This run uses the IHP SG13G2 PDK with a modified .lib file. The gates' delay, capacitance and power values were changed, so the results differ from those of the original IHP SG13G2. The other PDK files (.lef, .gds, wire RC) are unchanged.

### src/rtl/tpu_seq_ctrl.sv
// tpu_seq_ctrl: sequencer for a weight-stationary systolic MAC array.
//   Loads an nPEy x nPEx weight bank row by row, then streams a programmed
//   number of im2col activation vectors into the array (one per cycle, with
//   back-pressure). A valid shift register tracks the array latency so that
//   array outputs are captured into res_data with a one-cycle res_valid strobe.
//   done pulses for one cycle after the last result.
//
// Ports:
//   clk, nrst          clock, synchronous active-low reset
//   start, num_vectors job start (IDLE only) and vector count, latched on start
//   w_valid/w_ready    weight row handshake, w_data = one row (nPEx elements)
//   act_valid/ready    activation handshake, act_data = one im2col vector
//   array_act          registered activation vector to the array
//   array_weight       weight bank, element (r,c) at (r*nPEx+c)*dataSize
//   array_result       array outputs, nPEx elements of outputSize
//   res_valid/res_data registered result strobe and data
//   busy, done         not-IDLE flag, end-of-job pulse
module tpu_seq_ctrl #(
  parameter int dataSize      = 8,
  parameter int kernelWidth   = 3,
  parameter int numOutChannel = 3,
  parameter int outputSize    = 24,
  parameter int PIPE_LAT      = 10,
  parameter int CNT_W         = 16
) (
  input  logic                                                   clk,
  input  logic                                                   nrst,
  input  logic                                                   start,
  input  logic [CNT_W-1:0]                                       num_vectors,
  input  logic                                                   w_valid,
  output logic                                                   w_ready,
  input  logic [numOutChannel*dataSize-1:0]                      w_data,
  input  logic                                                   act_valid,
  output logic                                                   act_ready,
  input  logic [kernelWidth*kernelWidth*dataSize-1:0]            act_data,
  output logic [kernelWidth*kernelWidth*dataSize-1:0]            array_act,
  output logic [kernelWidth*kernelWidth*numOutChannel*dataSize-1:0] array_weight,
  input  logic [numOutChannel*outputSize-1:0]                    array_result,
  output logic                                                   res_valid,
  output logic [numOutChannel*outputSize-1:0]                    res_data,
  output logic                                                   busy,
  output logic                                                   done
);

  localparam int nPEy   = kernelWidth * kernelWidth;
  localparam int nPEx   = numOutChannel;
  localparam int ROW_W  = nPEx * dataSize;
  localparam int WCNT_W = (nPEy > 1) ? $clog2(nPEy) : 1;
  localparam logic [WCNT_W-1:0] W_LAST = WCNT_W'(nPEy - 1);

  typedef enum logic [2:0] {
    S_IDLE,
    S_LOAD_W,
    S_STREAM,
    S_DRAIN,
    S_DONE
  } state_t;

  state_t                         state_q, state_d;
  logic [CNT_W-1:0]               n_total_q, n_total_d;
  logic [CNT_W-1:0]               a_cnt_q, a_cnt_d;
  logic [CNT_W-1:0]               r_cnt_q, r_cnt_d;
  logic [WCNT_W-1:0]              w_cnt_q, w_cnt_d;
  logic [nPEy*ROW_W-1:0]          bank_q, bank_d;
  logic [nPEy*dataSize-1:0]       act_q, act_d;
  logic [PIPE_LAT-1:0]            vld_q, vld_d;
  logic [nPEx*outputSize-1:0]     res_q, res_d;
  logic                           res_valid_q, res_valid_d;

  logic w_hs, a_hs;

  assign w_ready   = (state_q == S_LOAD_W);
  assign act_ready = (state_q == S_STREAM) && (a_cnt_q < n_total_q);
  assign w_hs      = w_valid && w_ready;
  assign a_hs      = act_valid && act_ready;

  assign busy         = (state_q != S_IDLE);
  assign done         = (state_q == S_DONE);
  assign array_weight = bank_q;
  assign array_act    = act_q;
  assign res_data     = res_q;
  assign res_valid    = res_valid_q;

  always_comb begin
    state_d     = state_q;
    n_total_d   = n_total_q;
    a_cnt_d     = a_cnt_q;
    r_cnt_d     = r_cnt_q;
    w_cnt_d     = w_cnt_q;
    bank_d      = bank_q;
    act_d       = '0;
    res_d       = res_q;
    res_valid_d = 1'b0;
    vld_d       = vld_q;

    // Valid pipe mirrors the array latency; only a handshake injects a 1,
    // so bubbles travel through as zeros and never produce a strobe.
    if (state_q != S_IDLE) begin
      vld_d    = vld_q << 1;
      vld_d[0] = a_hs;
    end

    if (vld_q[PIPE_LAT-1]) begin
      res_d       = array_result;
      res_valid_d = 1'b1;
      r_cnt_d     = r_cnt_q + 1'b1;
    end

    case (state_q)
      S_IDLE: begin
        if (start) begin
          n_total_d = num_vectors;
          a_cnt_d   = '0;
          r_cnt_d   = '0;
          w_cnt_d   = '0;
          state_d   = S_LOAD_W;
        end
      end
      S_LOAD_W: begin
        if (w_hs) begin
          for (int unsigned r = 0; r < nPEy; r++) begin
            if (w_cnt_q == WCNT_W'(r)) bank_d[r*ROW_W +: ROW_W] = w_data;
          end
          w_cnt_d = w_cnt_q + 1'b1;
          if (w_cnt_q == W_LAST) begin
            state_d = (n_total_q == '0) ? S_DONE : S_STREAM;
          end
        end
      end
      S_STREAM: begin
        if (a_hs) begin
          act_d   = act_data;
          a_cnt_d = a_cnt_q + 1'b1;
          if (a_cnt_q == n_total_q - 1'b1) state_d = S_DRAIN;
        end
      end
      S_DRAIN: begin
        // r_cnt and vld are both pre-edge values: the final strobe has been
        // issued and nothing is left in flight.
        if ((vld_q == '0) && (r_cnt_q == n_total_q)) state_d = S_DONE;
      end
      S_DONE: begin
        state_d = S_IDLE;
      end
      default: begin
        state_d = S_IDLE;
      end
    endcase
  end

  always_ff @(posedge clk) begin
    if (!nrst) begin
      state_q     <= S_IDLE;
      n_total_q   <= '0;
      a_cnt_q     <= '0;
      r_cnt_q     <= '0;
      w_cnt_q     <= '0;
      bank_q      <= '0;
      act_q       <= '0;
      vld_q       <= '0;
      res_q       <= '0;
      res_valid_q <= 1'b0;
    end else begin
      state_q     <= state_d;
      n_total_q   <= n_total_d;
      a_cnt_q     <= a_cnt_d;
      r_cnt_q     <= r_cnt_d;
      w_cnt_q     <= w_cnt_d;
      bank_q      <= bank_d;
      act_q       <= act_d;
      vld_q       <= vld_d;
      res_q       <= res_d;
      res_valid_q <= res_valid_d;
    end
  end

endmodule

### config.mk
export PLATFORM = ihp-sg13g2
export DESIGN_NAME = tpu_seq_ctrl
export DESIGN_NICKNAME = d
export VERILOG_FILES = /design/src/rtl/tpu_seq_ctrl.sv
export SDC_FILE = /design/constraint.sdc
export NUM_CORES = 1
export LEC_CHECK = 0
export BUFFER_PORTS_ARGS = -buffer_cell sg13g2_buf_2
export CAP_MARGIN = 10
export CELL_PAD_IN_SITES_DETAIL_PLACEMENT = 2
export CELL_PAD_IN_SITES_GLOBAL_PLACEMENT = 2
export CORE_UTILIZATION = 38
export DETAILED_ROUTE_END_ITERATION = 7
export LIB_FILES = /design/modified/sg13g2_stdcell_typ_1p20V_25C.lib
export PLACE_DENSITY_LB_ADDON = 0.1
export SETUP_SLACK_MARGIN = 0.15
export SLEW_MARGIN = 20
export SYNTH_ARGS = -nofsm -noshare
export SYNTH_HDL_FRONTEND = slang
export SYNTH_SLANG_ARGS = --single-unit
### constraint.sdc
create_clock -name clk -period 2.7 [get_ports clk]
set_clock_uncertainty 0.15 [all_clocks]
set_input_delay 0.135 -clock clk [delete_from_list [all_inputs] [get_ports clk]]
set_output_delay 0.135 -clock clk [all_outputs]
set_load 0.02 [all_outputs]
### ihp-sg13g2_excerpts/config.mk
# Some lines of ihp-sg13g2/config.mk
# A value set with ?= is a default, which the design's own settings replace.
export DONT_USE_CELLS += \
sg13g2_lgcp_1 \
sg13g2_sighold \
sg13g2_slgcp_1 \
sg13g2_dfrbp_2
export IO_PLACER_V ?= Metal2
export IO_PLACER_H ?= Metal3
export MIN_ROUTING_LAYER    ?= Metal2
export MAX_ROUTING_LAYER    ?= Metal5
### ihp-sg13g2_excerpts/tech.lef
# Some lines of ihp-sg13g2/lef/sg13g2_tech.lef
LAYER Metal2
  TYPE ROUTING ;
  DIRECTION VERTICAL ;
  PITCH 0.48 ;
  WIDTH 0.20 ;
END Metal2
LAYER Metal3
  TYPE ROUTING ;
  DIRECTION HORIZONTAL ;
  PITCH 0.42 ;
  WIDTH 0.20 ;
END Metal3
LAYER Metal4
  TYPE ROUTING ;
  DIRECTION VERTICAL ;
  PITCH 0.48 ;
  WIDTH 0.20 ;
END Metal4
LAYER Metal5
  TYPE ROUTING ;
  DIRECTION HORIZONTAL ;
  PITCH 0.42 ;
  WIDTH 0.20 ;
END Metal5
# Some lines of ihp-sg13g2/lef/sg13g2_stdcell.lef
SITE CoreSite
  CLASS CORE ;
  SIZE 0.48 BY 3.78 ;
END CoreSite
### ihp-sg13g2_excerpts/setRC.tcl
# Some lines of ihp-sg13g2/setRC.tcl
# kohm/um and pF/um, for estimates until the routed wires are extracted.
set_layer_rc -layer Metal2 -resistance 2.53519E-03 -capacitance 1.69121E-04
set_layer_rc -layer Metal3 -resistance 1.54329E-03 -capacitance 1.82832E-04
set_layer_rc -layer Metal4 -resistance 6.31424E-04 -capacitance 1.66454E-04
set_layer_rc -layer Metal5 -resistance 6.84051E-04 -capacitance 8.57431E-05
set_wire_rc -signal -resistance 2.07259E-03 -capacitance 1.73072E-04
set_wire_rc -clock -resistance 2.48603E-03 -capacitance 1.44812E-04
### ihp-sg13g2_excerpts/modified/cells.lib
/* modified .lib (not the original values) */
/* Excerpt of the modified library that the flow read. It holds, for a selection of cell families,
   the type with the most total area after synthesis of the first run. Some cells of the worst setup
   path after layout of the first run are included. Some of that path's arcs have their delay table,
   with only the index points near the path's slews and loads. Where several tables fit an arc's
   edges, the slowest sets its delay; tables that set no delay on this path are left out. Further
   tables are examples, with their first few index points only. Everything else is left out. */
/* /design/modified/sg13g2_stdcell_typ_1p20V_25C.lib (modified) */
library (sg13g2_stdcell_typ_1p20V_25C) {
  delay_model : table_lookup;
  capacitive_load_unit (1,pf);
  leakage_power_unit : "1pW";
  time_unit : "1ns";
  voltage_unit : "1V";
  nom_voltage : 1.2;
  power_lut_template (POWER_7x7ds1) {
    variable_1 : input_transition_time;
    variable_2 : total_output_net_capacitance;
  }
  lu_table_template (TIMING_DELAY_7x7ds1) {
    variable_1 : input_net_transition;
    variable_2 : total_output_net_capacitance;
  }
  power_lut_template (passive_POWER_7x1ds1) {
    variable_1 : input_transition_time;
  }
  cell (sg13g2_a21oi_1) {
    area : 9.072;
    cell_leakage_power : 62.9624;
    pin (Y) {
      direction : "output";
      function : "!((A1*A2)+B1)";
      timing () {
        related_pin : "A1";
        timing_sense : negative_unate;
        timing_type : combinational;
        cell_rise (TIMING_DELAY_7x7ds1) {
          index_1 ("0.0186, 0.0966");
          index_2 ("0.001, 0.0234");
          values ( \
            "0.0361209, 0.137601", \
            "0.0559388, 0.162595" \
          );
        }
      }
      internal_power () {
        related_pin : "B1";
        rise_power (POWER_7x7ds1) {
          index_1 ("0.0186, 0.0966, 0.174");
          index_2 ("0.001, 0.0234, 0.039");
          values ( \
            "0.00284417, 0.00341164, 0.00335929", \
            "0.00276878, 0.00309601, 0.00315693", \
            "0.00296408, 0.00299893, 0.00307439" \
          );
        }
      }
    }
    pin (A1) {
      direction : "input";
      capacitance : 0.00256183;
    }
    pin (A2) {
      direction : "input";
      capacitance : 0.00259207;
    }
    pin (B1) {
      direction : "input";
      capacitance : 0.00244655;
    }
  }
  cell (sg13g2_and2_1) {
    area : 9.072;
    cell_leakage_power : 60.5484;
    pin (X) {
      direction : "output";
      function : "(A*B)";
      timing () {
        related_pin : "B";
        timing_sense : positive_unate;
        timing_type : combinational;
        cell_rise (TIMING_DELAY_7x7ds1) {
          index_1 ("0.0186, 0.0966");
          index_2 ("0.001, 0.0234");
          values ( \
            "0.0503137, 0.099192", \
            "0.0722652, 0.121704" \
          );
        }
      }
    }
    pin (A) {
      direction : "input";
      capacitance : 0.00259341;
    }
    pin (B) {
      direction : "input";
      capacitance : 0.00258684;
    }
  }
  cell (sg13g2_buf_1) {
    area : 7.2576;
    cell_leakage_power : 89.3568;
    pin (X) {
      direction : "output";
      function : "A";
      timing () {
        related_pin : "A";
        timing_sense : positive_unate;
        timing_type : combinational;
        cell_fall (TIMING_DELAY_7x7ds1) {
          index_1 ("0.0966, 0.174, 0.3294");
          index_2 ("0.039, 0.0648");
          values ( \
            "0.143439, 0.189965", \
            "0.160803, 0.207453", \
            "0.185937, 0.232639" \
          );
        }
      }
    }
    pin (A) {
      direction : "input";
      capacitance : 0.00203705;
    }
  }
  cell (sg13g2_dfrbpq_1) {
    area : 48.9888;
    cell_leakage_power : 224.627;
    pin (Q) {
      direction : "output";
      function : "IQ";
      timing () {
        related_pin : "CLK";
        timing_sense : non_unate;
        timing_type : rising_edge;
        cell_rise (TIMING_DELAY_7x7ds1) {
          index_1 ("0.0186, 0.0966");
          index_2 ("0.0234, 0.039, 0.0648");
          values ( \
            "0.254789, 0.304603, 0.387253", \
            "0.298657, 0.348604, 0.430843" \
          );
        }
      }
    }
    pin (CLK) {
      direction : "input";
      capacitance : 0.00337901;
      internal_power () {
        rise_power (passive_POWER_7x1ds1) {
          index_1 ("0.0186, 0.0966");
          values ( \
            "0.00817463, 0.00788877" \
          );
        }
      }
    }
    pin (D) {
      direction : "input";
      capacitance : 0.00173194;
    }
    pin (RESET_B) {
      direction : "input";
      capacitance : 0.00620573;
    }
    ff (IQ,IQN) {
      clear : "RESET_B'";
      clocked_on : "CLK";
      next_state : "D";
    }
  }
  cell (sg13g2_inv_1) {
    area : 5.4432;
    cell_leakage_power : 32.1316;
    pin (Y) {
      direction : "output";
      function : "!(A)";
      timing () {
        related_pin : "A";
        timing_sense : negative_unate;
        timing_type : combinational;
        cell_rise (TIMING_DELAY_7x7ds1) {
          index_1 ("0.0186, 0.0966");
          index_2 ("0.001, 0.0234");
          values ( \
            "0.01748, 0.0721624", \
            "0.0338584, 0.108272" \
          );
        }
      }
    }
    pin (A) {
      direction : "input";
      capacitance : 0.00278143;
    }
  }
  cell (sg13g2_mux2_1) {
    area : 18.144;
    cell_leakage_power : 91.1454;
    pin (X) {
      direction : "output";
      function : "(!S*A0)+(S*A1)";
      timing () {
        related_pin : "S";
        timing_sense : negative_unate;
        timing_type : combinational;
        when : "(A0 * !A1)";
        cell_rise (TIMING_DELAY_7x7ds1) {
          index_1 ("0.0966, 0.174");
          index_2 ("0.001, 0.0234");
          values ( \
            "0.154818, 0.226937", \
            "0.176356, 0.248449" \
          );
        }
      }
      internal_power () {
        related_pin : "S";
        rise_power (POWER_7x7ds1) {
          index_1 ("0.0186, 0.0966");
          index_2 ("0.001, 0.0234");
          values ( \
            "0.008986, 0.0093628", \
            "0.00889558, 0.00925326" \
          );
        }
      }
    }
    pin (A0) {
      direction : "input";
      capacitance : 0.00230786;
    }
    pin (A1) {
      direction : "input";
      capacitance : 0.00239423;
    }
    pin (S) {
      direction : "input";
      capacitance : 0.00419176;
    }
  }
  cell (sg13g2_nand2_1) {
    area : 7.2576;
    cell_leakage_power : 45.4975;
    pin (Y) {
      direction : "output";
      function : "!(A*B)";
    }
    pin (A) {
      direction : "input";
      capacitance : 0.00317452;
    }
    pin (B) {
      direction : "input";
      capacitance : 0.00327593;
    }
  }
  cell (sg13g2_nand2_2) {
    area : 10.8864;
    pin (Y) {
      direction : "output";
      function : "!(A*B)";
      timing () {
        related_pin : "B";
        timing_sense : negative_unate;
        timing_type : combinational;
        cell_fall (TIMING_DELAY_7x7ds1) {
          index_1 ("0.0966, 0.174, 0.3294");
          index_2 ("0.001, 0.0468");
          values ( \
            "0.068253, 0.202482", \
            "0.0841643, 0.240027", \
            "0.104051, 0.301666" \
          );
        }
      }
    }
    pin (A) {
      direction : "input";
      capacitance : 0.00615078;
    }
    pin (B) {
      direction : "input";
      capacitance : 0.00628444;
    }
  }
  cell (sg13g2_nor2_1) {
    area : 7.2576;
    cell_leakage_power : 40.6325;
    pin (Y) {
      direction : "output";
      function : "!(A+B)";
    }
    pin (A) {
      direction : "input";
      capacitance : 0.00304068;
    }
    pin (B) {
      direction : "input";
      capacitance : 0.00291906;
    }
  }
  cell (sg13g2_nor2_2) {
    area : 10.8864;
    pin (Y) {
      direction : "output";
      function : "!(A+B)";
      timing () {
        related_pin : "B";
        timing_sense : negative_unate;
        timing_type : combinational;
        cell_rise (TIMING_DELAY_7x7ds1) {
          index_1 ("0.0186, 0.0966, 0.174, 0.3294");
          index_2 ("0.001, 0.0234, 0.039");
          values ( \
            "0.0310609, 0.0993172, 0.144975", \
            "0.0515849, 0.133242, 0.179925", \
            "0.062146, 0.161613, 0.212425", \
            "0.0767924, 0.204997, 0.266687" \
          );
        }
      }
    }
    pin (A) {
      direction : "input";
      capacitance : 0.00580332;
    }
    pin (B) {
      direction : "input";
      capacitance : 0.00560432;
    }
  }
  cell (sg13g2_o21ai_1) {
    area : 9.072;
    cell_leakage_power : 86.1152;
    pin (Y) {
      direction : "output";
      function : "!((A1+A2)*B1)";
      timing () {
        related_pin : "A1";
        timing_sense : negative_unate;
        timing_type : combinational;
        cell_rise (TIMING_DELAY_7x7ds1) {
          index_1 ("0.0186, 0.0966");
          index_2 ("0.001, 0.0234, 0.039");
          values ( \
            "0.0815466, 0.272825, 0.4038", \
            "0.116325, 0.312359, 0.44368" \
          );
        }
      }
    }
    pin (A1) {
      direction : "input";
      capacitance : 0.00333783;
    }
    pin (A2) {
      direction : "input";
      capacitance : 0.00330719;
    }
    pin (B1) {
      direction : "input";
      capacitance : 0.00317753;
    }
  }
  cell (sg13g2_or2_1) {
    area : 9.072;
    cell_leakage_power : 90.767;
    pin (X) {
      direction : "output";
      function : "(A+B)";
      timing () {
        related_pin : "B";
        timing_sense : positive_unate;
        timing_type : combinational;
        cell_fall (TIMING_DELAY_7x7ds1) {
          index_1 ("0.0186, 0.0966, 0.174");
          index_2 ("0.0648, 0.108");
          values ( \
            "0.188461, 0.262461", \
            "0.213831, 0.287883", \
            "0.232876, 0.307081" \
          );
        }
      }
    }
    pin (A) {
      direction : "input";
      capacitance : 0.00271563;
    }
    pin (B) {
      direction : "input";
      capacitance : 0.00252683;
    }
  }
  cell (sg13g2_tiehi) {
    area : 7.2576;
    cell_leakage_power : 27.2911;
    pin (L_HI) {
      direction : "output";
      function : "1";
    }
  }
  cell (sg13g2_xnor2_1) {
    area : 14.5152;
    cell_leakage_power : 148.023;
    pin (Y) {
      direction : "output";
      function : "!(A^B)";
      timing () {
        related_pin : "A";
        timing_sense : non_unate;
        timing_type : combinational;
        cell_rise (TIMING_DELAY_7x7ds1) {
          index_1 ("0.0186, 0.0966");
          index_2 ("0.001, 0.0234, 0.039");
          values ( \
            "0.0549401, 0.188279, 0.27911", \
            "0.0827572, 0.220769, 0.311968" \
          );
        }
      }
    }
    pin (A) {
      direction : "input";
      capacitance : 0.00505961;
    }
    pin (B) {
      direction : "input";
      capacitance : 0.00457948;
    }
  }
}
(results with the modified .lib)
# The excerpt's cells in the synthesized netlist of the first run
# synth_cell_usage
lib_cell,n,area_um2
dfrbpq_1,426,20869.2
mux2_1,126,2286.1
a21oi_1,208,1887.0
and2_1,200,1814.4
nand2_1,237,1720.1
o21ai_1,112,1016.1
buf_1,130,943.5
xnor2_1,27,391.9
nor2_1,47,341.1
inv_1,18,98.0
nor2_2,7,76.2
or2_1,7,63.5
nand2_2,1,10.9
tiehi,1,7.3
other types (23),317,3301.9
total,1864,34827.1

# Cell delays on the worst setup path of the routed design of the first run
# Loads are pin plus wire capacitance. Wire resistance can move a delay away from a plain table lookup.
# layout_launch
kind,register -> register
launch_clk_at_ns,0.2193
# layout_arcs
lib_cell,pins,edge_in_out,input_wire_delay_ns,input_slew_ns,load_cap_pF,arc_delay_ns
dfrbpq_1,CLK->Q,rise->rise,0.0000,0.0211,0.0366,0.2980
nand2b_1,B->Y,rise->fall,0.0004,0.1764,0.0099,0.1488
nor2_2,B->Y,fall->rise,0.0001,0.1012,0.0235,0.1352
nand2_2,B->Y,rise->fall,0.0003,0.1201,0.0134,0.1110
nor2_2,B->Y,fall->rise,0.0001,0.0707,0.0158,0.0956
nand2_1,B->Y,rise->fall,0.0001,0.0868,0.0113,0.1242
or2_1,B->X,fall->fall,0.0001,0.1181,0.0739,0.2324
buf_1,A->X,fall->fall,0.0018,0.1816,0.0482,0.1782
mux2_1,S->X,fall->rise,0.0003,0.1252,0.0036,0.1712
and2_1,B->X,rise->rise,0.0000,0.0363,0.0024,0.0583
dlygate4sd3_1,A->X,rise->rise,0.0000,0.0180,0.0028,0.2844
# layout_path_end
t_arrival_ns,2.0600
t_required_ns,2.6384
slack_ns,0.5784

(results with the modified .lib)
==> impl_metrics.ini, run 1 <==
[clocking]
worst_skew_pair.late_latency_ns = 0.22
cts.sink_count = 426
cts_made_buffers = 63
cts.clk_slew.worst_paths_ns = 0.02
postCtsSetupRepairBufs = 0
clock_tree.buffer_depth = 3
tritoncts = done
hold_buffers = 187
postCtsResizedCells = 0
clock-root-buffer = sg13g2_buf_16
cts-htree-levels = 3

[timing]
layout_worst_path_cycle_share_pct = 78.58
fanout_violations = 0
fin_hold_ws_ns = 0.03999
rsz0062_at_grt = false
final_setup_violation_count = 0
post-route-worst-setup-slack_ns = 0.5785
max_freq_mhz = 471.4
timing.setup.tns_ns = 0
period_minus_slack_ns = 2.122
hold_viol_final = 0
report.final.slew_viol_count = 0
actual_transition_at_the_worst_max_transition_pin_ns = 0.3815
maxSlewHeadroom_pct = 84.78

[setup_path]
setup.worst_path.class = register to register
timing.critical_path.depth = 10
cp.arrival_ns = 2.06
cpLargestDelayFamily = simple AND/OR/NAND/NOR gates
worst_path_max_delay_cell = sg13g2_dfrbpq_1
cp_common_cell = sg13g2_nor2_2
slowest_delay_ns = 0.30
timing.critical_path.cells = nand2b_1 -> nor2_2 -> nand2_2 -> nor2_2 -> nand2_1 -> or2_1 -> buf_1 -> mux2_1 -> and2_1 -> dlygate4sd3_1
rr_worst_depth = 10
crit_path_max_fanout = 8
worstSetupEndpointType = register
worstReg2RegStart = state_q[0]
critPathRequiredTime_ns = 2.64
ff2ff_setup_slack_ns = 0.58
timing.rr.end = array_weight[178]
critical_path.n_buffers_inverters = 2
setup.worst_path.start_class = register

[logic_synthesis]
synthDistinctLibCells = 37
ys_seq_elements = 426
synth_comb_area_leader = simple AND/OR/NAND/NOR gates
avgSynthCellArea_um2 = 18.68
synth_largest_type_area_fraction_pct = 59.92
synth_top_area_cells = sg13g2_dfrbpq_1 (60%), sg13g2_mux2_1 (6.6%), sg13g2_a21oi_1 (5.4%)
xor_xnor_cell_area_share_of_the_yosys_netlist_pct = 1.625
synth_mux_area_share_pct = 6.564
synth_flop_cell = sg13g2_dfrbpq_1
post_synthesis_share_of_cell_area_spent_on_and_or_nand_and_nor_gates_pct = 17.92
synth-compound-area-share_pct = 8.955
synth_top_cell_by_area = sg13g2_dfrbpq_1
post_synth_instance_area_um2 = 34830
synth.yosys.warnings = 1
postSynthCellCount = 1864
seq_area_frac_synth_pct = 59.92

[job]
max_cap_violations = 0

[min_path]
hold-path-endpoint = w_cnt_q[0]
worstHoldStart = w_valid
worst_hold_path_type = primary input to register
count_of_cells_along_the_worst_hold_path = 5

[global_route]
grt_antenna_before_repair = 3
first_global_vias = 18740
grtUsageTotal_pct = 12.69
grt_start_max_net_pins = 9
global_route_wire_length_before_repair_um = 162400
grt_overflow_total = 0

[place]
detailedPlacementHpwl_um = 80580
post-place-cells = 2849
routabilityCongestion = 0.5506
placement.setup.worst_slack_ns = 0.6314
port_buffers = 553

[floorplan]
fp.coreArea_um2 = 90300
initial_core_util_pct = 38.57
die_y_um = 337.7
std_cell_rows = 79
taps = 0
number_of_i_o_pins = 554
die-width_um = 337.7
floorplan.die_area_um2 = 114100

[drt]
top_layer = Metal5
overall_via_count_from_detail_route = 17100
remaining_drc_errors = 0
detail_route.vias_per_cell = 5.514
metal4_length_um = 2388
firstDrtPassIters = 5
avgRoutedWirePerCell_um = 36.79
detailedRoute.firstIterationViolations = 1092
drt-metal2-wl_um = 64490
antenna_violating_nets_post_route = 0
routed_wirelength_um = 114100
route.metal3.wl_um = 47170

[finish]
finish.net_count = 3290
number_of_fill_cells = 5466
area.sequential_um2 = 20870
final_layout_size_suffix_gt1_share_pct = 20.50
diodes = 0
layout.cells.non_filler = 3102
multiInputGateArea_um2 = 12210
area_growth_pct = 39.98

[power_and_ir_drop]
power.leakage_uw = 1.446
power.density_cell_area_nw_per_um2 = 306.5
power.ir.vdd_worst_uv = 6845

[run_status]
status = finished, final reports clean
## cells by family after synthesis
| kind of cell | Yosys count |
|---|---|
| and+or+nand+nor | 726 |
| DFF | 426 |
| AOI/OAI and AO/OA | 337 |
| buffers and inverters | 209 |
| muxes | 126 |
| xor gates and xnor gates | 39 |
| other | 1 |
## power breakdown
group | switching, µW | internal, µW
logic | 1040 | 813
clock network | 2100 | 4360
registers | 109 | 6520
total | 3250 | 11700
## cells in the mapped netlist, types with 20 or more instances
cell type        count
sg13g2_nand2b_1    115
sg13g2_nand4_1      20
sg13g2_a21oi_1     208
sg13g2_nor2_1       47
sg13g2_nand3_1      38
sg13g2_nand2_1     237
sg13g2_dfrbpq_1    426
sg13g2_o21ai_1     112
sg13g2_buf_2        42
sg13g2_mux2_1      126
sg13g2_xnor2_1      27
sg13g2_buf_1       130
sg13g2_and2_1      200
## registers in the layout (all words and copies together), names as in the netlist
register	count
w_cnt_q	4
res_valid	1
array_act	72
a_cnt_q	16
state_q	3
r_cnt_q	16
array_weight	216
res_data	72
vld_q	10
n_total_q	16
## layout by cell type (no fill, tap or decap), drive strengths merged, types with 19 or more instances in the layout
cell type,count
mux2,126
inv,19
a21oi,209
and2,200
xnor2,27
nand2,238
buf,816
nand4,20
nand2b,115
dlygate4sd3,187
nor2,54
tiehi,426
dfrbpq,426
o21ai,112
nand3,38
## how the worst max path moves through the flow
stage | slack (ns) | startpoint | endpoint
4_1_cts | 0.58 | state_q[0] | array_weight[178]
2_1_floorplan | 1.11 | n_total_q[0] | state_q[0]
5_1_grt | 0.41 | n_total_q[0] | a_cnt_q[5]
6_report | 0.58 | state_q[0] | array_weight[178]
3_3_place_gp | 0.72 | n_total_q[0] | a_cnt_q[5]
3_5_place_dp | 0.63 | state_q[0] | array_weight[65]
## routing by layer
metal,vias to the layer above,global-route usage (%)
Metal3,268,18.58
Metal4,6,0.4593
Metal2,8273,33.13
Metal5,-,0
Metal1,8556,-
## area by class of cell
cell class | count | share of cell area (%)
inverter | 18 | 0.2010
timing repair buffer | 938 | 19.51
sequential | 426 | 42.81
clock inverter | 1 | 0.03722
clock buffer | 65 | 6.048
tie | 426 | 6.342
multi-input combinational | 1228 | 25.05
## worst reg2reg max path, stage delays in order, from the launching register on
cell and delay, ns:
sg13g2_dfrbpq_1 0.30, sg13g2_nand2b_1 0.15, sg13g2_nor2_2 0.14, sg13g2_nand2_2 0.11, sg13g2_nor2_2 0.10, sg13g2_nand2_1 0.12, sg13g2_or2_1 0.23, sg13g2_buf_1 0.18
sg13g2_mux2_1 0.17, sg13g2_and2_1 0.06, sg13g2_dlygate4sd3_1 0.28
## through the flow
stage / util [%] / instance area (µm²) / power, µW
3_5_place_dp: 47.32 / 42730 / 8238
2_1_floorplan: - / 37910 / 7706
4_1_cts: 53.99 / 48750 / 14850
6_report: 53.99 / 48750 / 14940
5_1_grt: 53.99 / 48750 / 15360
3_3_place_gp: 47.32 / 42730 / 8192
Power figures use the tool's default switching activity.
==> run 2: changes to the inputs <==
- CORE_UTILIZATION: 38 -> 35
- clock period: 2.7 -> 2 ns (I/O delays scaled with it)
(results with the modified .lib)
==> impl_metrics.ini, run 2 (synthesis results as in run 1) <==
[setup_path]
cpLargestDelayFamily = simple AND/OR/NAND/NOR gates
worstSetupEndpointType = register
critical_path.n_buffers_inverters = 2
crit_path_max_fanout = 8
setup.worst_path.class = register to register
setup.worst_path.start_class = register
critPathRequiredTime_ns = 1.93
worst_path_max_delay_cell = sg13g2_dfrbpq_2
timing.critical_path.cells = o21ai_1 -> buf_2 -> nand4_1 -> o21ai_1 -> nor2b_1 -> nand3_1 -> nor4_1 -> nand4_1 -> buf_1 -> a21oi_1
cp.arrival_ns = 1.67
slowest_delay_ns = 0.25

[place]
placedInstanceArea_um2 = 42990
routabilityCongestion = 0.5484
post-place-cells = 2873
port_buffers = 553
detailedPlacementHpwl_um = 81050

[timing]
actual_transition_at_the_worst_max_transition_pin_ns = 0.2662
layout_worst_path_cycle_share_pct = 87.14
fin_hold_ws_ns = 0.08151
fanout_violations = 0
hold_viol_final = 0
report.final.slew_viol_count = 0
final_setup_violation_count = 0
max_freq_mhz = 573.8
maxSlewHeadroom_pct = 89.38
period_minus_slack_ns = 1.743
timing.setup.tns_ns = 0
rsz0062_at_grt = true

[floorplan]
die-width_um = 350.4
number_of_i_o_pins = 554
std_cell_rows = 83
fp.coreArea_um2 = 98790
initial_core_util_pct = 35.25
die_y_um = 350.4
taps = 0
floorplan.die_area_um2 = 122800

[power_and_ir_drop]
power.leakage_uw = 1.682
power.density_cell_area_nw_per_um2 = 410.9
power.ir.vdd_worst_uv = 16620
finalPower_uw = 20250

[clocking]
clock_tree.buffer_depth = 3
worst_skew_pair.late_latency_ns = 0.23
tritoncts = done
cts-htree-levels = 3
cts.sink_count = 426
cts_made_buffers = 63
clock-root-buffer = sg13g2_buf_16
cts.clk_slew.worst_paths_ns = 0.02

[drt]
avgRoutedWirePerCell_um = 34.66
firstDrtPassIters = 5
metal4_length_um = 1471
drt-metal2-wl_um = 61890
route.metal3.wl_um = 45800
overall_via_count_from_detail_route = 16770
detailedRoute.firstIterationViolations = 827
remaining_drc_errors = 0
detail_route.vias_per_cell = 5.324
routed_wirelength_um = 109200
antenna_violating_nets_post_route = 0

[global_route]
grt_antenna_before_repair = 0
first_global_vias = 18600
grtUsageTotal_pct = 11.22
grt_start_max_net_pins = 9
global_route_wire_length_before_repair_um = 156200
grt_overflow_total = 0

[finish]
finish.net_count = 3338
fin_area_um2 = 49290
diodes = 0
layout.cells.non_filler = 3150
layout_commonest_cell = sg13g2_buf_2
commonest_cells_after_routing_fill_and_taps_aside = sg13g2_buf_2 (578), sg13g2_tiehi (426), sg13g2_dfrbpq_1 (412)
final_layout_size_suffix_gt1_share_pct = 21.87
largest_register_ffs = 216
area_growth_pct = 41.53

[run_status]
status = finished, final reports clean

[job]
max_cap_violations = 0

[min_path]
worst_hold_path_type = primary input to register
## run 2: cell types whose count changed in the layout (fill, tap and decap cells not counted), sizes merged
cell | previous run | this run
buf | 816 | 863
dlygate4sd3 | 187 | 188
## run 2: metrics by stage
step                util [%]  setup slack (ns)
CTS                    49.66            0.1501
global route           49.90            0.1212
finish                 49.90            0.2571
floorplan                  -            0.4083
detailed placement     43.51           0.06150
global placement       43.51            0.1467
## run 2: metal layers
layer	up-vias	track usage, %	share of wire (%)
Metal1	8649	-	-
Metal2	7970	29.11	57
Metal3	153	16.84	42
Metal4	0	0.1098	1.3
Metal5	-	0	0
## run 2: where the power goes
group          total, µW  switching, µW  internal [µW]
combinational       2640           1430           1210
clock               8650           2760           5890
sequential          8970            156           8810
total              20300           4340          15900
## run 2: repair_timing
item                                    4_1_cts  5_1_grt
gates resized for setup                       3       35
endpoints found under the hold margin       217        0
hold buffers                                188        0
pin swaps                                     5       18
setup buffers                                 4       19
endpoints found under the setup margin       29      204
## run 2: area by class of cell
class,count,area (µm²)
fillers,6127,49500
flip-flops and latches,426,20890
multi-input cells,1228,12260
repair buffers,986,9981
tie cells,426,3092
clock buffers,65,2948
inverters,18,97.98
clock inverters,1,18.14
## run 2: path summary, 6_finish.rpt
path                                        from          endpoint  slack, ns  cells past startpoint
worst max-delay path                n_total_q[1]        state_q[0]       0.26                     10
worst min register to register  array_weight[18]  array_weight[18]       0.18                      2
worst min-delay path                       start     n_total_q[15]       0.08                      4
worst max register to register      n_total_q[1]        state_q[0]       0.26                     10
## run 2: worst register-to-register path: stages (launching register included)
cell,delay (ns)
sg13g2_dfrbpq_2,0.25
sg13g2_o21ai_1,0.13
sg13g2_buf_2,0.09
sg13g2_nand4_1,0.18
sg13g2_o21ai_1,0.09
sg13g2_nor2b_1,0.13
sg13g2_nand3_1,0.11
sg13g2_nor4_1,0.14
sg13g2_nand4_1,0.15
sg13g2_buf_1,0.10
sg13g2_a21oi_1,0.07
==> run 3: changes to the inputs <==
- BUFFER_PORTS_ARGS: -buffer_cell sg13g2_buf_2 -> default
- CORE_UTILIZATION: 35 -> 41
- DONT_BUFFER_PORTS: default -> 1
(results with the modified .lib)
==> impl_metrics.ini, run 3 (synthesis results as in run 1) <==
[timing]
layout_worst_path_cycle_share_pct = 88.89
hold_viol_final = 0
final_setup_violation_count = 0
report.final.slew_viol_count = 0
rsz0062_at_grt = true
maxSlewHeadroom_pct = 84.69
max_freq_mhz = 562.5
period_minus_slack_ns = 1.778
timing.setup.tns_ns = 0
fanout_violations = 1
actual_transition_at_the_worst_max_transition_pin_ns = 0.3840

[finish]
layout_commonest_cell = sg13g2_tiehi
fin_area_um2 = 44760
area_growth_pct = 28.52
commonest_cells_after_routing_fill_and_taps_aside = sg13g2_tiehi (426), sg13g2_dfrbpq_1 (411), sg13g2_nand2_1 (236)
largest_register_ffs = 216
final_layout_size_suffix_gt1_share_pct = 5.473
finish.net_count = 2819
diodes = 0

[floorplan]
std_cell_rows = 76
floorplan.die_area_um2 = 106600
initial_core_util_pct = 41.68
taps = 0
number_of_i_o_pins = 554
fp.coreArea_um2 = 83560
die-width_um = 326.5
die_y_um = 326.5

[clocking]
tritoncts = done
worst_skew_pair.late_latency_ns = 0.22
clock_tree.buffer_depth = 3
cts_made_buffers = 63
cts.clk_slew.worst_paths_ns = 0.02
clock-root-buffer = sg13g2_buf_16
cts-htree-levels = 3
cts.sink_count = 426

[setup_path]
setup.worst_path.start_class = register
critPathRequiredTime_ns = 1.93
cp.arrival_ns = 1.71
cpLargestDelayFamily = simple AND/OR/NAND/NOR gates
critical_path.n_buffers_inverters = 2
worst_path_max_delay_cell = sg13g2_dfrbpq_2
crit_path_max_fanout = 8
timing.critical_path.cells = or4_1 -> buf_1 -> nor4_2 -> nor2b_2 -> buf_1 -> a21oi_1 -> nor2_2 -> nand4_1 -> nand4_1 -> a21oi_1
setup.worst_path.class = register to register
worstSetupEndpointType = register
slowest_delay_ns = 0.27

[drt]
remaining_drc_errors = 0
firstDrtPassIters = 4
detail_route.vias_per_cell = 5.873
overall_via_count_from_detail_route = 15450
avgRoutedWirePerCell_um = 41.32
detailedRoute.firstIterationViolations = 761
antenna_violating_nets_post_route = 0
routed_wirelength_um = 108700

[global_route]
grt_util_metal3_pct = 19.42
global_route_wire_length_before_repair_um = 150300
groute.layer.metal2.usage_pct = 31.97
first_global_vias = 16290
grt_start_max_net_pins = 68
metal4_demand_to_capacity_share_in_global_routing_pct = 0.8531
grt_antenna_before_repair = 0
grtUsageTotal_pct = 12.73
grt_overflow_total = 0
busiest_layer = Metal2

[run_status]
status = finished, violations left
violations = fanout limit

[place]
port_buffers = 0
placedInstanceArea_um2 = 37670
routabilityCongestion = 0.5778
detailedPlacementHpwl_um = 71660

[job]
max_cap_violations = 0

[power_and_ir_drop]
power.leakage_uw = 1.327
power.density_cell_area_nw_per_um2 = 451.0
power.ir.vdd_worst_uv = 28360

[min_path]
worst_hold_path_type = primary input to register
run 3: cell count changes in the layout (fill, tap and decap cells not counted), moves of 3 or more:
cell and change:
sg13g2_dlygate4sd3_1 +20, sg13g2_buf_1 +6, sg13g2_nand2b_2 -3, sg13g2_nand2b_1 +3, sg13g2_buf_2 -549
run 3: layout make-up:
class                           count  area (µm²)
Multi-Input combinational cell   1228       12260
Sequential cell                   426       20900
Fill cell                        4906       38800
Tie cell                          426        3092
Clock inverter                      1       18.14
Inverter                           18       99.79
Clock buffer                       65        2948
Timing Repair Buffer              467        5447
run 3: worst paths after layout:
path | cells past startpoint | from | endpoint | slack [ns]
max reg2reg | 10 | n_total_q[1] | state_q[2] | 0.22
max | 10 | n_total_q[1] | state_q[2] | 0.22
min | 2 | nrst | r_cnt_q[5] | 0.02
min reg2reg | 2 | vld_q[7] | vld_q[7] | 0.19
run 3: worst reg2reg max path, stage delays in order (launching register included):
cell and delay [ns]:
sg13g2_dfrbpq_2 0.27, sg13g2_or4_1 0.19, sg13g2_buf_1 0.09, sg13g2_nor4_2 0.11
sg13g2_nor2b_2 0.19, sg13g2_buf_1 0.09, sg13g2_a21oi_1 0.04, sg13g2_nor2_2 0.08
sg13g2_nand4_1 0.23, sg13g2_nand4_1 0.14, sg13g2_a21oi_1 0.07
run 3: report_power, final:
group	internal [µW]	switching, µW
Clock	5890	2770
Combinational	1130	1310
Sequential	8810	277
Total	15800	4350
run 3: timing repair:
| item | in CTS | in global routing |
|---|---|---|
| endpoints found under the hold margin | 391 | 9 |
| resized for setup | 5 | 43 |
| pin swaps | 2 | 17 |
| setup buffers | 6 | 32 |
| setup endpoints to repair | 51 | 220 |
| hold buffers | 208 | 1 |
run 3: stage by stage:
step                worst slack (ns)  power, µW  cells  hold slack, ns  util [%]
floorplan                     0.4083      10400   2289         0.02693         -
global placement              0.1071      10760   2277         0.02729     45.08
detailed placement           0.07036      10820   2277         0.02845     45.08
CTS                           0.1512      19870   2557         -0.1979     52.75
global route                  0.1336      20760   2631         0.02701     53.56
finish                        0.2221      20190   2631         0.01634     53.56
run 3: layer usage:
layer / vias to the layer above / wire length [µm]
Metal1: 7617 / -
Metal2: 7572 / 58560
Metal3: 262 / 47170
Metal4: 0 / 2971
Metal5: - / 0
